==> src/rtl/cla_word_sequencer_if.sv <==
// Wide-operand and wide-result valid/ready bundle for cla_word_sequencer.
// CLA_SEQ_OVF_EN adds the out_ovf result flag.
interface cla_word_sequencer_if #(
  parameter int NUM_WORDS = 4
);
  localparam int W = 16 * NUM_WORDS;

  logic         in_valid;
  logic         in_ready;
  logic [W-1:0] in_a;
  logic [W-1:0] in_b;
  logic         in_cin;
  logic         out_valid;
  logic         out_ready;
  logic [W-1:0] out_sum;
  logic         out_cout;
`ifdef CLA_SEQ_OVF_EN
  logic         out_ovf;

  modport master (
    output in_valid, in_a, in_b, in_cin,
    output out_ready,
    input  in_ready, out_valid, out_sum,
    input  out_cout, out_ovf
  );

  modport slave (
    input  in_valid, in_a, in_b, in_cin,
    input  out_ready,
    output in_ready, out_valid, out_sum,
    output out_cout, out_ovf
  );
`else
  modport master (
    output in_valid, in_a, in_b, in_cin,
    output out_ready,
    input  in_ready, out_valid, out_sum,
    input  out_cout
  );

  modport slave (
    input  in_valid, in_a, in_b, in_cin,
    input  out_ready,
    output in_ready, out_valid, out_sum,
    output out_cout
  );
`endif
endinterface

==> src/rtl/cla_word_sequencer.sv <==
// Streams wide operands through the 16-bit registered CLA adder, LSW first.
// CLA_SEQ_OVF_EN adds the signed-overflow output out_ovf.
module cla_word_sequencer #(
  parameter int NUM_WORDS = 4
) (
  input  logic                 clk,
  input  logic                 rst_n,
  cla_word_sequencer_if.slave  bus,
  output logic [15:0]          add_a,
  output logic [15:0]          add_b,
  output logic                 add_cin,
  input  logic [15:0]          add_sum,
  input  logic                 add_cout
);
  localparam int KW  = (NUM_WORDS > 1) ? $clog2(NUM_WORDS) : 1;
  localparam int MSW = NUM_WORDS - 1;
  localparam logic [KW-1:0] K_LAST = KW'(MSW);

  typedef enum logic [1:0] {
    IDLE, RUN, DRAIN, DONE
  } state_t;

  state_t state, state_d;

  logic [KW-1:0]               k;
  logic                        carry_reg;
  logic [NUM_WORDS-1:0][15:0]  a_reg;
  logic [NUM_WORDS-1:0][15:0]  b_reg;
  logic [NUM_WORDS-1:0][15:0]  res;
  logic                        valid_q;
  logic                        cout_q;
  logic                        in_ready_w;
  logic                        accept;
  logic                        last;

  assign in_ready_w    = rst_n && (state == IDLE);
  assign accept        = bus.in_valid && in_ready_w;
  assign last          = (k == K_LAST);
  assign bus.in_ready  = in_ready_w;
  assign bus.out_valid = valid_q;
  assign bus.out_sum   = res;
  assign bus.out_cout  = cout_q;

  always_ff @(posedge clk) begin
    if (!rst_n) state <= IDLE;
    else        state <= state_d;
  end

  always_comb begin
    state_d = state;
    add_a   = '0;
    add_b   = '0;
    add_cin = 1'b0;
    case (state)
      IDLE:  if (accept) state_d = RUN;
      RUN: begin
        add_a   = a_reg[k];
        add_b   = b_reg[k];
        add_cin = carry_reg;
        if (last) state_d = DRAIN;
      end
      DRAIN: state_d = DONE;
      DONE:  if (bus.out_ready) state_d = IDLE;
      default: state_d = IDLE;
    endcase
  end

  // add_sum lags add_a/add_b by one edge, so RUN stores chunk k-1.
  always_ff @(posedge clk) begin
    if (!rst_n) begin
      k         <= '0;
      carry_reg <= 1'b0;
      a_reg     <= '0;
      b_reg     <= '0;
      res       <= '0;
      valid_q   <= 1'b0;
      cout_q    <= 1'b0;
    end else begin
      case (state)
        IDLE: begin
          if (accept) begin
            a_reg     <= bus.in_a;
            b_reg     <= bus.in_b;
            carry_reg <= bus.in_cin;
            k         <= '0;
          end
        end
        RUN: begin
          carry_reg <= add_cout;
          if (k != '0) res[k - KW'(1)] <= add_sum;
          if (!last)   k <= k + KW'(1);
        end
        DRAIN: begin
          res[MSW] <= add_sum;
          cout_q   <= carry_reg;
          valid_q  <= 1'b1;
        end
        DONE: begin
          if (bus.out_ready) valid_q <= 1'b0;
        end
        default: ;
      endcase
    end
  end

`ifdef CLA_SEQ_OVF_EN
  logic ovf_q;

  always_ff @(posedge clk) begin
    if (!rst_n) begin
      ovf_q <= 1'b0;
    end else if (state == DRAIN) begin
      ovf_q <= (a_reg[MSW][15] == b_reg[MSW][15]) &&
               (add_sum[15] != a_reg[MSW][15]);
    end
  end

  assign bus.out_ovf = ovf_q;
`endif

endmodule

==> src/flat_wrapper.sv <==
// flat-port wrapper written by rule: the top's interface ports become plain ports
module cla_word_sequencer_flat 
#(
  parameter int NUM_WORDS = 4
)
  (clk, rst_n, add_a, add_b, add_cin, add_sum, add_cout, bus_in_valid, bus_in_a, bus_in_b, bus_in_cin, bus_out_ready, bus_in_ready, bus_out_valid, bus_out_sum, bus_out_cout);
  cla_word_sequencer_if #(.NUM_WORDS(NUM_WORDS)) bus_i ();
  input  logic clk;
  input  logic rst_n;
  output logic [15:0] add_a;
  output logic [15:0] add_b;
  output logic add_cin;
  input  logic [15:0] add_sum;
  input  logic add_cout;
  input wire logic [$bits(bus_i.in_valid)-1:0] bus_in_valid;
  input wire logic [$bits(bus_i.in_a)-1:0] bus_in_a;
  input wire logic [$bits(bus_i.in_b)-1:0] bus_in_b;
  input wire logic [$bits(bus_i.in_cin)-1:0] bus_in_cin;
  input wire logic [$bits(bus_i.out_ready)-1:0] bus_out_ready;
  output wire logic [$bits(bus_i.in_ready)-1:0] bus_in_ready;
  output wire logic [$bits(bus_i.out_valid)-1:0] bus_out_valid;
  output wire logic [$bits(bus_i.out_sum)-1:0] bus_out_sum;
  output wire logic [$bits(bus_i.out_cout)-1:0] bus_out_cout;
  assign bus_i.in_valid = bus_in_valid;
  assign bus_i.in_a = bus_in_a;
  assign bus_i.in_b = bus_in_b;
  assign bus_i.in_cin = bus_in_cin;
  assign bus_i.out_ready = bus_out_ready;
  assign bus_in_ready = bus_i.in_ready;
  assign bus_out_valid = bus_i.out_valid;
  assign bus_out_sum = bus_i.out_sum;
  assign bus_out_cout = bus_i.out_cout;
  cla_word_sequencer #(.NUM_WORDS(NUM_WORDS)) u_core (.clk(clk), .rst_n(rst_n), .bus(bus_i), .add_a(add_a), .add_b(add_b), .add_cin(add_cin), .add_sum(add_sum), .add_cout(add_cout));
endmodule
==> config.mk <==
export PLATFORM = asap7
export DESIGN_NAME = cla_word_sequencer_flat
export DESIGN_NICKNAME = d
export VERILOG_FILES = /design/src/rtl/cla_word_sequencer_if.sv /design/src/rtl/cla_word_sequencer.sv /design/src/flat_wrapper.sv
export SDC_FILE = /design/constraint.sdc
export NUM_CORES = 1
export LEC_CHECK = 0
export BUFFER_PORTS_ARGS = -buffer_cell BUFx3_ASAP7_75t_R
export CAP_MARGIN = 20
export CELL_PAD_IN_SITES_DETAIL_PLACEMENT = 2
export CELL_PAD_IN_SITES_GLOBAL_PLACEMENT = 2
export CORE_MARGIN = 1
export CORE_UTILIZATION = 35
export CORNER = TC
export CTS_BUF_LIST = BUFx2_ASAP7_75t_R
export CTS_CLUSTER_SIZE = 28
export DETAILED_ROUTE_END_ITERATION = 16
export PLACE_DENSITY_LB_ADDON = 0.1
export SYNTH_ARGS = -nofsm -noshare
export SYNTH_HDL_FRONTEND = slang
export SYNTH_SLANG_ARGS = --single-unit
==> constraint.sdc <==
# times in ps, capacitances in fF
create_clock -name clk -period 340 [get_ports clk]
set_input_delay 34 -clock clk [delete_from_list [all_inputs] [get_ports clk]]
set_output_delay 34 -clock clk [all_outputs]
set_load 0.5 [all_outputs]
==> results of run 1 <==
==> layout make-up <==
| type | count | share of cell area, % |
|---|---|---|
| flip-flops and latches | 199 | 29.4 |
| clock inverters | 15 | 0.568 |
| repair buffers | 863 | 34.8 |
| inverters | 200 | 4.44 |
| multi-input cells | 572 | 28.1 |
| well taps | 142 | 2.09 |
| clock buffers | 17 | 0.627 |
==> where the power goes <==
| part | switching (W) | internal, W | total, W |
|---|---|---|---|
| clock | 0.000258 | 0.0000693 | 0.000327 |
| sequential | 0.0000260 | 0.000740 | 0.000766 |
| combinational | 0.000181 | 0.000245 | 0.000426 |
| total | 0.000465 | 0.00105 | 0.00152 |
==> through the flow <==
step                      cell area (um2)  instances  hold slack [ps]  util [%]  power, W
after floorplan                       131       1062             42.2         -  0.000981
after global placement                150       1380             57.4      40.5   0.00106
after detailed placement              150       1380             57.7      40.5   0.00106
after CTS                             175       1704            -53.8      47.4   0.00143
after global routing                  198       2008             3.60      53.5   0.00156
final                                 198       2008             15.2      53.5   0.00152
==> how the worst max path moves through the flow <==
stage | start | end | cells past startpoint
final | u_core.k[0]$_SDFFE_PN0P_ | add_a[9] | 6
after global routing | u_core.k[0]$_SDFFE_PN0P_ | add_a[9] | 6
after CTS | u_core.k[0]$_SDFFE_PN0P_ | add_b[6] | 6
after detailed placement | u_core.state[0]$_SDFFE_PN0P_ | add_b[10] | 4
after global placement | u_core.state[0]$_SDFFE_PN0P_ | add_a[12] | 4
after floorplan | u_core.k[1]$_SDFFE_PN0P_ | u_core.bus.out_sum[2]$_SDFFE_PN0P_ | 6
==> cell usage in the layout (no fill, tap or decap) <==
master    instances
INVx6             1
INVx5             3
BUFx12f           3
OA211x2         131
AO21x1          128
OAI21x1           1
OA21x2           34
AND2x6            1
INVx4             1
INVx3             2
OR3x1             2
BUFx4f            2
BUFx2           603
BUFx10            3
AOI21x1           2
OR4x1             3
AO21x2           19
INVx2            10
BUFx4             1
BUFx8             1
INVx1           198
OR2x2             1
DFFHQNx3          1
AND2x4            1
BUFx3           259
AOI211x1          1
DFFHQNx1        198
BUFx6f            6
BUFx16f           2
AND3x1          132
NOR2x1            1
NAND2x1         105
NAND2x2          10
==> routing by layer <==
metal	part of all wire [%]	vias up
M4	6.5	173
M3	54	780
M6	0	0
M2	36	7505
M7	0	-
M5	3.2	0
M1	-	5076
==> worst max-delay path, delay by kind of cell (launching register included) <==
family / cells / cell delay [ps]
AOI/OAI and AO/OA: 2 / 56
DFF: 1 / 85
and+or+nand+nor: 1 / 17
buffers and inverters: 3 / 75
==> what timing repair did <==
item                                   4_1_cts  5_1_grt
setup buffers                                2        1
endpoints found under the hold margin      197      197
gates resized for setup                     23        8
hold buffers                               285      301
gates cloned                                 5        2
pin swaps                                    0        8
setup endpoints to repair                   32       32
==> kinds of logic after synthesis <==
| family | after synthesis |
|---|---|
| compound gates | 316 |
| buf+inv | 291 |
| simple gates | 256 |
| flops | 199 |
==> impl_results.md, run 1 <==
* Area Overhead vs Synth at 51.4%
* PwrDens at 7680 nW/um2
* Die W at 21.3 um
* Layout Nets at 2003
* Simple-gate share of the synthesized area at 17.3%
* Max-slew violations at 0
* Clk buf depth at 2
* GP Congestion at 0.547
* Drt total wl at 5580 um
* Top cells by area, synth: DFFHQNx1 44%, OA211x2 12%, AND3x1 8.8%
* Vias in the first global route at 11600
* CP startpoint kind: flip-flop
* Worst-margin pin slew at 304 ps
* Hold Crit Depth at 6
* ANT cells at 0
* Leading area contributor after synthesis: DFFHQNx1
* HPWL Detailed at 2450 um
* Setup TNS at -594 ps
* Final Cycle Share at 107%
* CP peak stage delay at 85 ps
* CTS clk-pin slew, worst paths at 53 ps
* Avg Vias per Cell at 6.74
* Final setup viols at 32
* Warnings from Yosys at 1
* Ys async rst share at 0%
* Required @ worst endpoint at 306 ps
* CP Max Fanout at 7
* Area of the multi-input gates at 55.6 um2
* Status: finished, violations left
* Vias at 13500
* Port bufs at 249
* Peak Freq at 2740 MHz
* Post-synth cell types at 24
* DR WL M4 at 362 um
* Slew Limit Headroom at 5.10%
* Maximum capacitance violations at 0
* Area share of the largest cell type after synthesis at 44.4%
* DRT antenna net count at 0
* Clock Tree Root: BUFx2
* Num CTS Buffers at 17
* Adder-cell share of the synthesized area at 0%
* Top_reg_cell synth: DFFHQNx1
* Final hold viol count at 0
* Worst reg2reg endpoint: u_core.b_reg[15]$_SDFFE_PN0P_
* Fillcell total at 2802
* Busiest grt layer: M3
* Iter 0 DRT Violations at 324
* Worst hold endpoint: u_core.carry_reg$_SDFFE_PN0P_
* Final Skew at 7.48 ps
* Die area at 454 um2
* Register area at 58.1 um2
* Type of the worst setup path: flip-flop to output port
* Maximum VDD drop at 2450 uV
* Hold_sp: add_cout
* I/O Pins at 250
* Worst skew pair latency at 92 ps
* Worst slack, placed at 56.7 ps
* Syn_nets at 1212
* Sequential fraction of the synthesis area at 44.4%
* Core Footprint at 370 um2
* Failing checks: negative setup slack
* First-pass GRT wire length at 6380 um
* Synth Register Bits at 199
* Initial Util at 35.3%
* M2 WL at 2010 um
* HP Class: primary input to flip-flop
* M4 Usage GRT at 3.40%
* Syn Inst Count at 1062
* Drt wl/cell at 2.78 um
* Site row count at 71
* TritonCTS clock tree: done
* Slowest stage cell, crit path: DFFHQNx3
* Total Routing Usage GR at 11.2%
* M3 Track Usage GR at 24.0%
* Wire length on M3 at 3040 um
* RR Startpoint: u_core.state[0]$_SDFFE_PN0P_
* Die height at 21.3 um
* Mapped Area at 131 um2
* Worst reg2reg setup slack at 11 ps
* Critical-path cell list: BUFx12f, BUFx8, NAND2x1, OA211x2, OA21x2, BUFx3
* Reg2reg path depth at 7
* Fin worst setup slack at -24.7 ps
* CP Capture Type: output port
* Sink Count at 199
* Arr. time, crit path at 331 ps
* Complex-gate fraction of the synthesized area at 24.8%
* M2 Use GR at 23.3%
* RSZ-0062 raised after global routing: true
* Pleak at 203 nW
* Avg Inst Size Synth at 0.123 um2
* Detailed-router iteration count before antenna repair at 4
* Gr ovfl total at 0
* Min cycle time layout at 365 ps
* Post-synthesis xor/xnor area fraction at 0%
* Share of post-route cells with drive strength above 1 at 58.7%
* Main combinational cell family by area after synthesis: compound AO/OA/AOI/OAI gates
* Top post-synthesis cells by count: 199 x DFFHQNx1, 199 x INVx1, 132 x AND3x1
* DRC viols at 0
* # H-tree levels at 4
* Largest net degree at the start of global routing at 131
(Power assumes the default switching activity.)
==> run 2: changes to the inputs <==
Settings changed: CTS_BUF_LIST BUFx2_ASAP7_75t_R to BUFx2_ASAP7_75t_R BUFx4_ASAP7_75t_R BUFx8_ASAP7_75t_R.
==> impl_results.md, run 2 (same netlist as run 1, synthesis figures left out) <==
* Status: finished, violations left
* Failing checks: negative setup slack
* Sink Count at 199 (unchanged)
* Worst-margin pin slew at 221 ps (-82.7 ps)
* Drt total wl at 4640 um (-17%)
* CP startpoint kind: flip-flop
* Gr ovfl total at 0 (unchanged)
* Die area at 454 um2 (unchanged)
* Initial Util at 35.3% (unchanged)
* # H-tree levels at 4 (unchanged)
* Iter 0 DRT Violations at 229 (-29%)
* Final hold viol count at 0 (unchanged)
* CTS clk-pin slew, worst paths at 23 ps (-30 ps)
* Top layer in use: M5
* Largest net degree at the start of global routing at 131 (unchanged)
* DRT antenna net count at 0 (unchanged)
* DRC viols at 0 (unchanged)
* Required @ worst endpoint at 306 ps (about the same)
* Drt wl/cell at 2.56 um (-8.0%)
* Arr. time, crit path at 308 ps (-22 ps)
* PwrDens at 8740 nW/um2 (+14%)
* Total Routing Usage GR at 11.2% (-0.034 points)
* Max-slew violations at 0 (unchanged)
* Die W at 21.3 um (unchanged)
* Min cycle time layout at 342 ps (-22.5 ps)
* Share of post-route cells with drive strength above 1 at 54.5% (-4.2 points)
* I/O Pins at 250 (unchanged)
* Pleak at 190 nW (-6.3%)
* Num CTS Buffers at 17 (unchanged)
* First-pass GRT wire length at 6370 um (-0.14%)
* TritonCTS clock tree: done
* Peak Freq at 2920 MHz (+6.6%)
* Maximum capacitance violations at 0 (unchanged)
* Port bufs at 249 (unchanged)
* HPWL Detailed at 2450 um (unchanged)
* Avg Vias per Cell at 6.75 (+0.20%)
* Final Skew at 5.40 ps (-2.08 ps)
* Hold WS at 6.55 ps (-8.62 ps)
* Wire length on M3 at 2450 um (-19%)
* Site row count at 71 (unchanged)
* Commonest cells after routing, fill and taps aside: 394 x BUFx2, 257 x BUFx3, 198 x DFFHQNx1
* Worst slack, placed at 56.7 ps (unchanged)
* Final Cycle Share at 101% (-6.6 points)
* HP Class: primary input to flip-flop
* Area Overhead vs Synth at 42.5%
* M2 WL at 1720 um (-14%)
* Detailed-router iteration count before antenna repair at 4 (unchanged)
* Final setup viols at 7 (-78%)
* Critical path startpoint: u_core.k[0]$_SDFFE_PN0P_
* Maximum VDD drop at 3540 uV (+44%)
* CP Capture Type: output port
* ANT cells at 0 (unchanged)
* GP Congestion at 0.547 (unchanged)
* Hold_sp: bus_in_a[0]
* Vias in the first global route at 11600 (-0.48%)
* Die height at 21.3 um (unchanged)
* CP Max Fanout at 15 (+8)
* Clk buf depth at 2 (unchanged)
* RR Startpoint: u_core.state[0]$_SDFFE_PN0P_
* DR WL M4 at 309 um (-15%)
* RSZ-0062 raised after global routing: true
* Clock Tree Root: BUFx4
* Commonest non-fill, non-tap cell in the layout: BUFx2
* Layout Nets at 1808 (-9.7%)
* Worst skew pair latency at 82 ps (-10 ps)
* Type of the worst setup path: flip-flop to output port
* Slew Limit Headroom at 30.9% (+26 points)
* Core Footprint at 370 um2 (unchanged)
* Fin worst setup slack at -2.27 ps (+22.5 ps)
* Vias at 12200 (-9.5%)
run 2: changes by cell type in the layout (fill, tap and decap cells not counted), sizes merged:
cell,change
INV,-5
BUF,-190
run 2: stage by stage:
step	util, %	area (um2)	power [W]	setup TNS [ps]	instances
floorplan	-	131	0.000981	0	1062
global placement	40.5	150	0.00106	0	1380
detailed placement	40.5	150	0.00106	0	1380
CTS	47.8	177	0.00159	-20.1	1701
global route	50.4	186	0.00167	-402	1813
finish	50.4	186	0.00163	-6.96	1813
run 2: routing by layer:
metal | global-route usage [%] | vias up
M1 | - | 4686
M2 | 23.6 | 6742
M3 | 23.7 | 658
M4 | 3.47 | 158
M5 | 3.43 | 0
M6 | 0 | 0
M7 | 0 | -
run 2: repair_timing:
action                     4_1_cts  5_1_grt
setup buffers                    2        0
gates resized for setup         18       20
hold buffers                   284      110
setup endpoints to repair       32       32
pin swaps                        0       17
hold endpoints to repair       196      125
gates cloned                     3        2
run 2: path summary, 6_finish.rpt:
| path | endpoint | slack [ps] | cells after the start |
|---|---|---|---|
| worst min-delay path | u_core.a_reg[0]$_SDFFE_PN0P_ | 7 | 4 |
| worst min register to register | u_core.bus.out_valid$_SDFFE_PN0P_ | 67 | 2 |
| worst max register to register | u_core.a_reg[41]$_SDFFE_PN0P_ | 33 | 6 |
| worst max-delay path | add_a[2] | -2 | 6 |
run 2: area by class of cell:
cell class,count,area [um2]
clock inverters,10,0.831
flip-flops and latches,199,58.1
fillers,2674,183
well taps,142,4.14
repair buffers,668,54.3
multi-input cells,572,56.2
inverters,200,8.79
clock buffers,22,3.78
run 2: worst max-delay path: stages (launching register included):
cell and delay (ps):
DFFHQNx3 74, BUFx12f 27, BUFx16f 26, NAND2x1 18, OA211x2 31, OA21x2 23
BUFx3 17
run 2: report_power, final:
| part | switching, W | internal (W) | total, W |
|---|---|---|---|
| Sequential | 0.0000241 | 0.000744 | 0.000768 |
| Clock | 0.000258 | 0.000226 | 0.000484 |
| Combinational | 0.000160 | 0.000214 | 0.000374 |
==> run 3: changes to the inputs <==
Settings changed: ABC_AREA from default to 1, CORE_UTILIZATION 35 to 37.
==> impl_results.md, run 3 <==
* Status: finished, final reports clean
* Layout Nets at 1967 (+8.8%)
* Final setup viols at 0 (-7)
* Mapped Area at 154 um2 (+18%)
* Pleak at 204 nW (+7.4%)
* Placed Area at 174 um2 (+16%)
* Final non-filler cell total at 1976 (+9.0%)
* Peak Freq at 3000 MHz (+2.7%)
* Busiest grt layer: M3
* Syn_nets at 1313 (+8.3%)
* Clk buf depth at 2 (unchanged)
* Avg Vias per Cell at 6.29 (-6.8%)
* Port bufs at 249 (unchanged)
* Worst reg2reg setup slack at 43 ps (+10 ps)
* HP Class: primary input to flip-flop
* Slew Limit Headroom at 26.8% (-4.1 points)
* Die height at 22.4 um (+5.2%)
* Drt total wl at 4860 um (+4.7%)
* Count leader, synth: AND2x2
* Fin worst setup slack at 6.72 ps (+8.99 ps)
* Vias in the first global route at 12200 (+5.6%)
* Syn Inst Count at 1163 (+9.5%)
* Area share of the largest cell type after synthesis at 37.6% (-6.8 points)
* Sequential fraction of the synthesis area at 37.6% (-6.8 points)
* Commonest non-fill, non-tap cell in the layout: BUFx2
* Gr ovfl total at 0 (unchanged)
* CP Capture Type: output port
* Leading area contributor after synthesis: DFFHQNx1
* RSZ-0062 raised after global routing: true
* Share of post-route cells with drive strength above 1 at 59.6% (+5.1 points)
* Arr. time, crit path at 299 ps (-9 ps)
* CP Max Fanout at 15 (unchanged)
* Placed cell count at 1508 (+9.3%)
* Initial Util at 37.4% (+2.1 points)
* PwrDens at 7900 nW/um2 (-9.6%)
* Sink Count at 199 (unchanged)
* First-pass GRT wire length at 6710 um (+5.3%)
* Final Cycle Share at 98.0% (-2.6 points)
* I/O Pins at 250 (unchanged)
* Num CTS Buffers at 17 (unchanged)
* Largest net degree at the start of global routing at 81 (-38%)
* Detailed-router iteration count before antenna repair at 4 (unchanged)
* Top_reg_cell synth: DFFHQNx1
* Post-Route Utilization at 51.6% (+1.2 points)
* Ys async rst share at 0% (unchanged)
* Clock Tree Root: BUFx4
* Drt wl/cell at 2.46 um (-3.9%)
* DRT antenna net count at 0 (unchanged)
* Min cycle time layout at 333 ps (-8.99 ps)
* CP startpoint kind: flip-flop
* Top cells by area, synth: DFFHQNx1 38%, OAI21x1 12%, AND2x2 12%
* HPWL Detailed at 2850 um (+16%)
* Maximum VDD drop at 2690 uV (-24%)
* Worst-margin pin slew at 234 ps (+13.2 ps)
* # H-tree levels at 4 (unchanged)
* CTS clk-pin slew, worst paths at 21 ps (-2 ps)
* Vias at 12400 (+1.6%)
* Post-synth cell types at 25 (+4.2%)
* Iter 0 DRT Violations at 171 (-25%)
* GP Congestion at 0.542 (-0.93%)
* ANT cells at 0 (unchanged)
* Maximum capacitance violations at 0 (unchanged)
* Type of the worst setup path: flip-flop to output port
* Warnings from Yosys at 1 (unchanged)
* Final Skew at 4.57 ps (-0.829 ps)
* Hold WS at 7.21 ps (+0.662 ps)
* Max-slew violations at 0 (unchanged)
* M4 Usage GRT at 3.99% (+0.52 points)
* Top post-synthesis cells by count: 210 x AND2x2, 199 x DFFHQNx1, 162 x OAI21x1
* M3 Track Usage GR at 22.7% (-1.0 points)
* Die area at 503 um2 (+11%)
* Worst slack, placed at 56.1 ps (-0.588 ps)
* Final hold viol count at 0 (unchanged)
* Synth Register Bits at 199 (unchanged)
* DRC viols at 0 (unchanged)
* Commonest cells after routing, fill and taps aside: 421 x BUFx2, 268 x BUFx3, 207 x AND2x2
* Die W at 22.4 um (+5.2%)
* M2 Use GR at 22.4% (-1.1 points)
* Site row count at 75 (+5.6%)
* Final Cell Area at 213 um2 (+14%)
* Required @ worst endpoint at 306 ps (about the same)
* Worst skew pair latency at 85 ps (+3 ps)
* Avg Inst Size Synth at 0.133 um2 (+7.9%)
* Core Footprint at 412 um2 (+12%)
* Total Routing Usage GR at 10.7% (-0.45 points)
* Area Overhead vs Synth at 37.8%
* TritonCTS clock tree: done
-- run 3: cell types whose count changed in the layout (fill, tap and decap cells not counted), moves of 32 or more --
| cell | previous run | this run |
|---|---|---|
| AND2x2 | 0 | 207 |
| AND3x1 | 132 | 16 |
| AO21x1 | 128 | 3 |
| AOI21x1 | 2 | 54 |
| AOI22x1 | 0 | 32 |
| INVx1 | 197 | 149 |
| NAND2x1 | 95 | 26 |
| NOR2x1 | 1 | 47 |
| NOR2x2 | 0 | 103 |
| OA211x2 | 131 | 17 |
| OA21x2 | 34 | 0 |
| OAI21x1 | 1 | 162 |
| OR3x1 | 2 | 35 |
-- run 3: through the flow --
stage | total power (W) | TNS (ps)
CTS | 0.00164 | -46.0
finish | 0.00168 | 0
global placement | 0.00113 | 0
detailed placement | 0.00113 | 0
floorplan | 0.00106 | 0
global route | 0.00173 | -209
-- run 3: cell type report --
cell class / count / area [um2]
Clock buffer: 21 / 3.60
Clock inverter: 7 / 0.583
Fill cell: 2859 / 200
Inverter: 155 / 6.97
Multi-Input combinational cell: 724 / 79.8
Sequential cell: 199 / 58.1
Tap cell: 150 / 4.37
Timing Repair Buffer: 720 / 59.2
-- run 3: per-layer routing --
layer  wire length, um  vias to the layer above
M1                   -                     4965
M2                1840                     6843
M3                2560                      458
M4                 297                      164
M5                 155                        2
M6                   0                        2
M7                   1                        -
-- run 3: logic make-up (layout without fill, tap and decap cells) --
family | Yosys count | count (layout) | synth area share, %
flops | 199 | 199 | 37.6
buf+inv | 240 | 903 | 10.8
simple gates | 440 | 440 | 29.0
compound gates | 284 | 284 | 22.6
-- run 3: path summary, 6_finish.rpt --
path                                            start                             endpoint  cells after the start
hold / removal                           bus_in_b[50]        u_core.b_reg[50]$_SDFFE_PN0P_                      5
setup / recovery             u_core.k[0]$_SDFFE_PN0P_                             add_a[4]                      6
hold reg to reg   u_core.bus.out_sum[32]$_SDFFE_PN0P_  u_core.bus.out_sum[32]$_SDFFE_PN0P_                      1
setup reg to reg         u_core.state[0]$_SDFFE_PN0P_        u_core.b_reg[56]$_SDFFE_PN0P_                      8
-- run 3: what timing repair did --
item,CTS,global route
setup buffers,6,7
pin swaps,0,22
hold buffers,309,112
endpoints found under the hold margin,186,89
endpoints found under the setup margin,33,32
gates cloned,0,6
gates resized for setup,10,35
-- run 3: power breakdown --
| part | switching (W) | internal, W | total [W] |
|---|---|---|---|
| logic | 0.000219 | 0.000239 | 0.000458 |
| registers | 0.0000188 | 0.000739 | 0.000758 |
| clock network | 0.000250 | 0.000212 | 0.000463 |
| total | 0.000488 | 0.00119 | 0.00168 |
-- run 3: critical path: stages, from the launching register on --
cell      delay [ps]
DFFHQNx2          64
BUFx6f            27
BUFx6f            25
AND2x2            24
OR3x1             33
AOI21x1           16
BUFx3             21
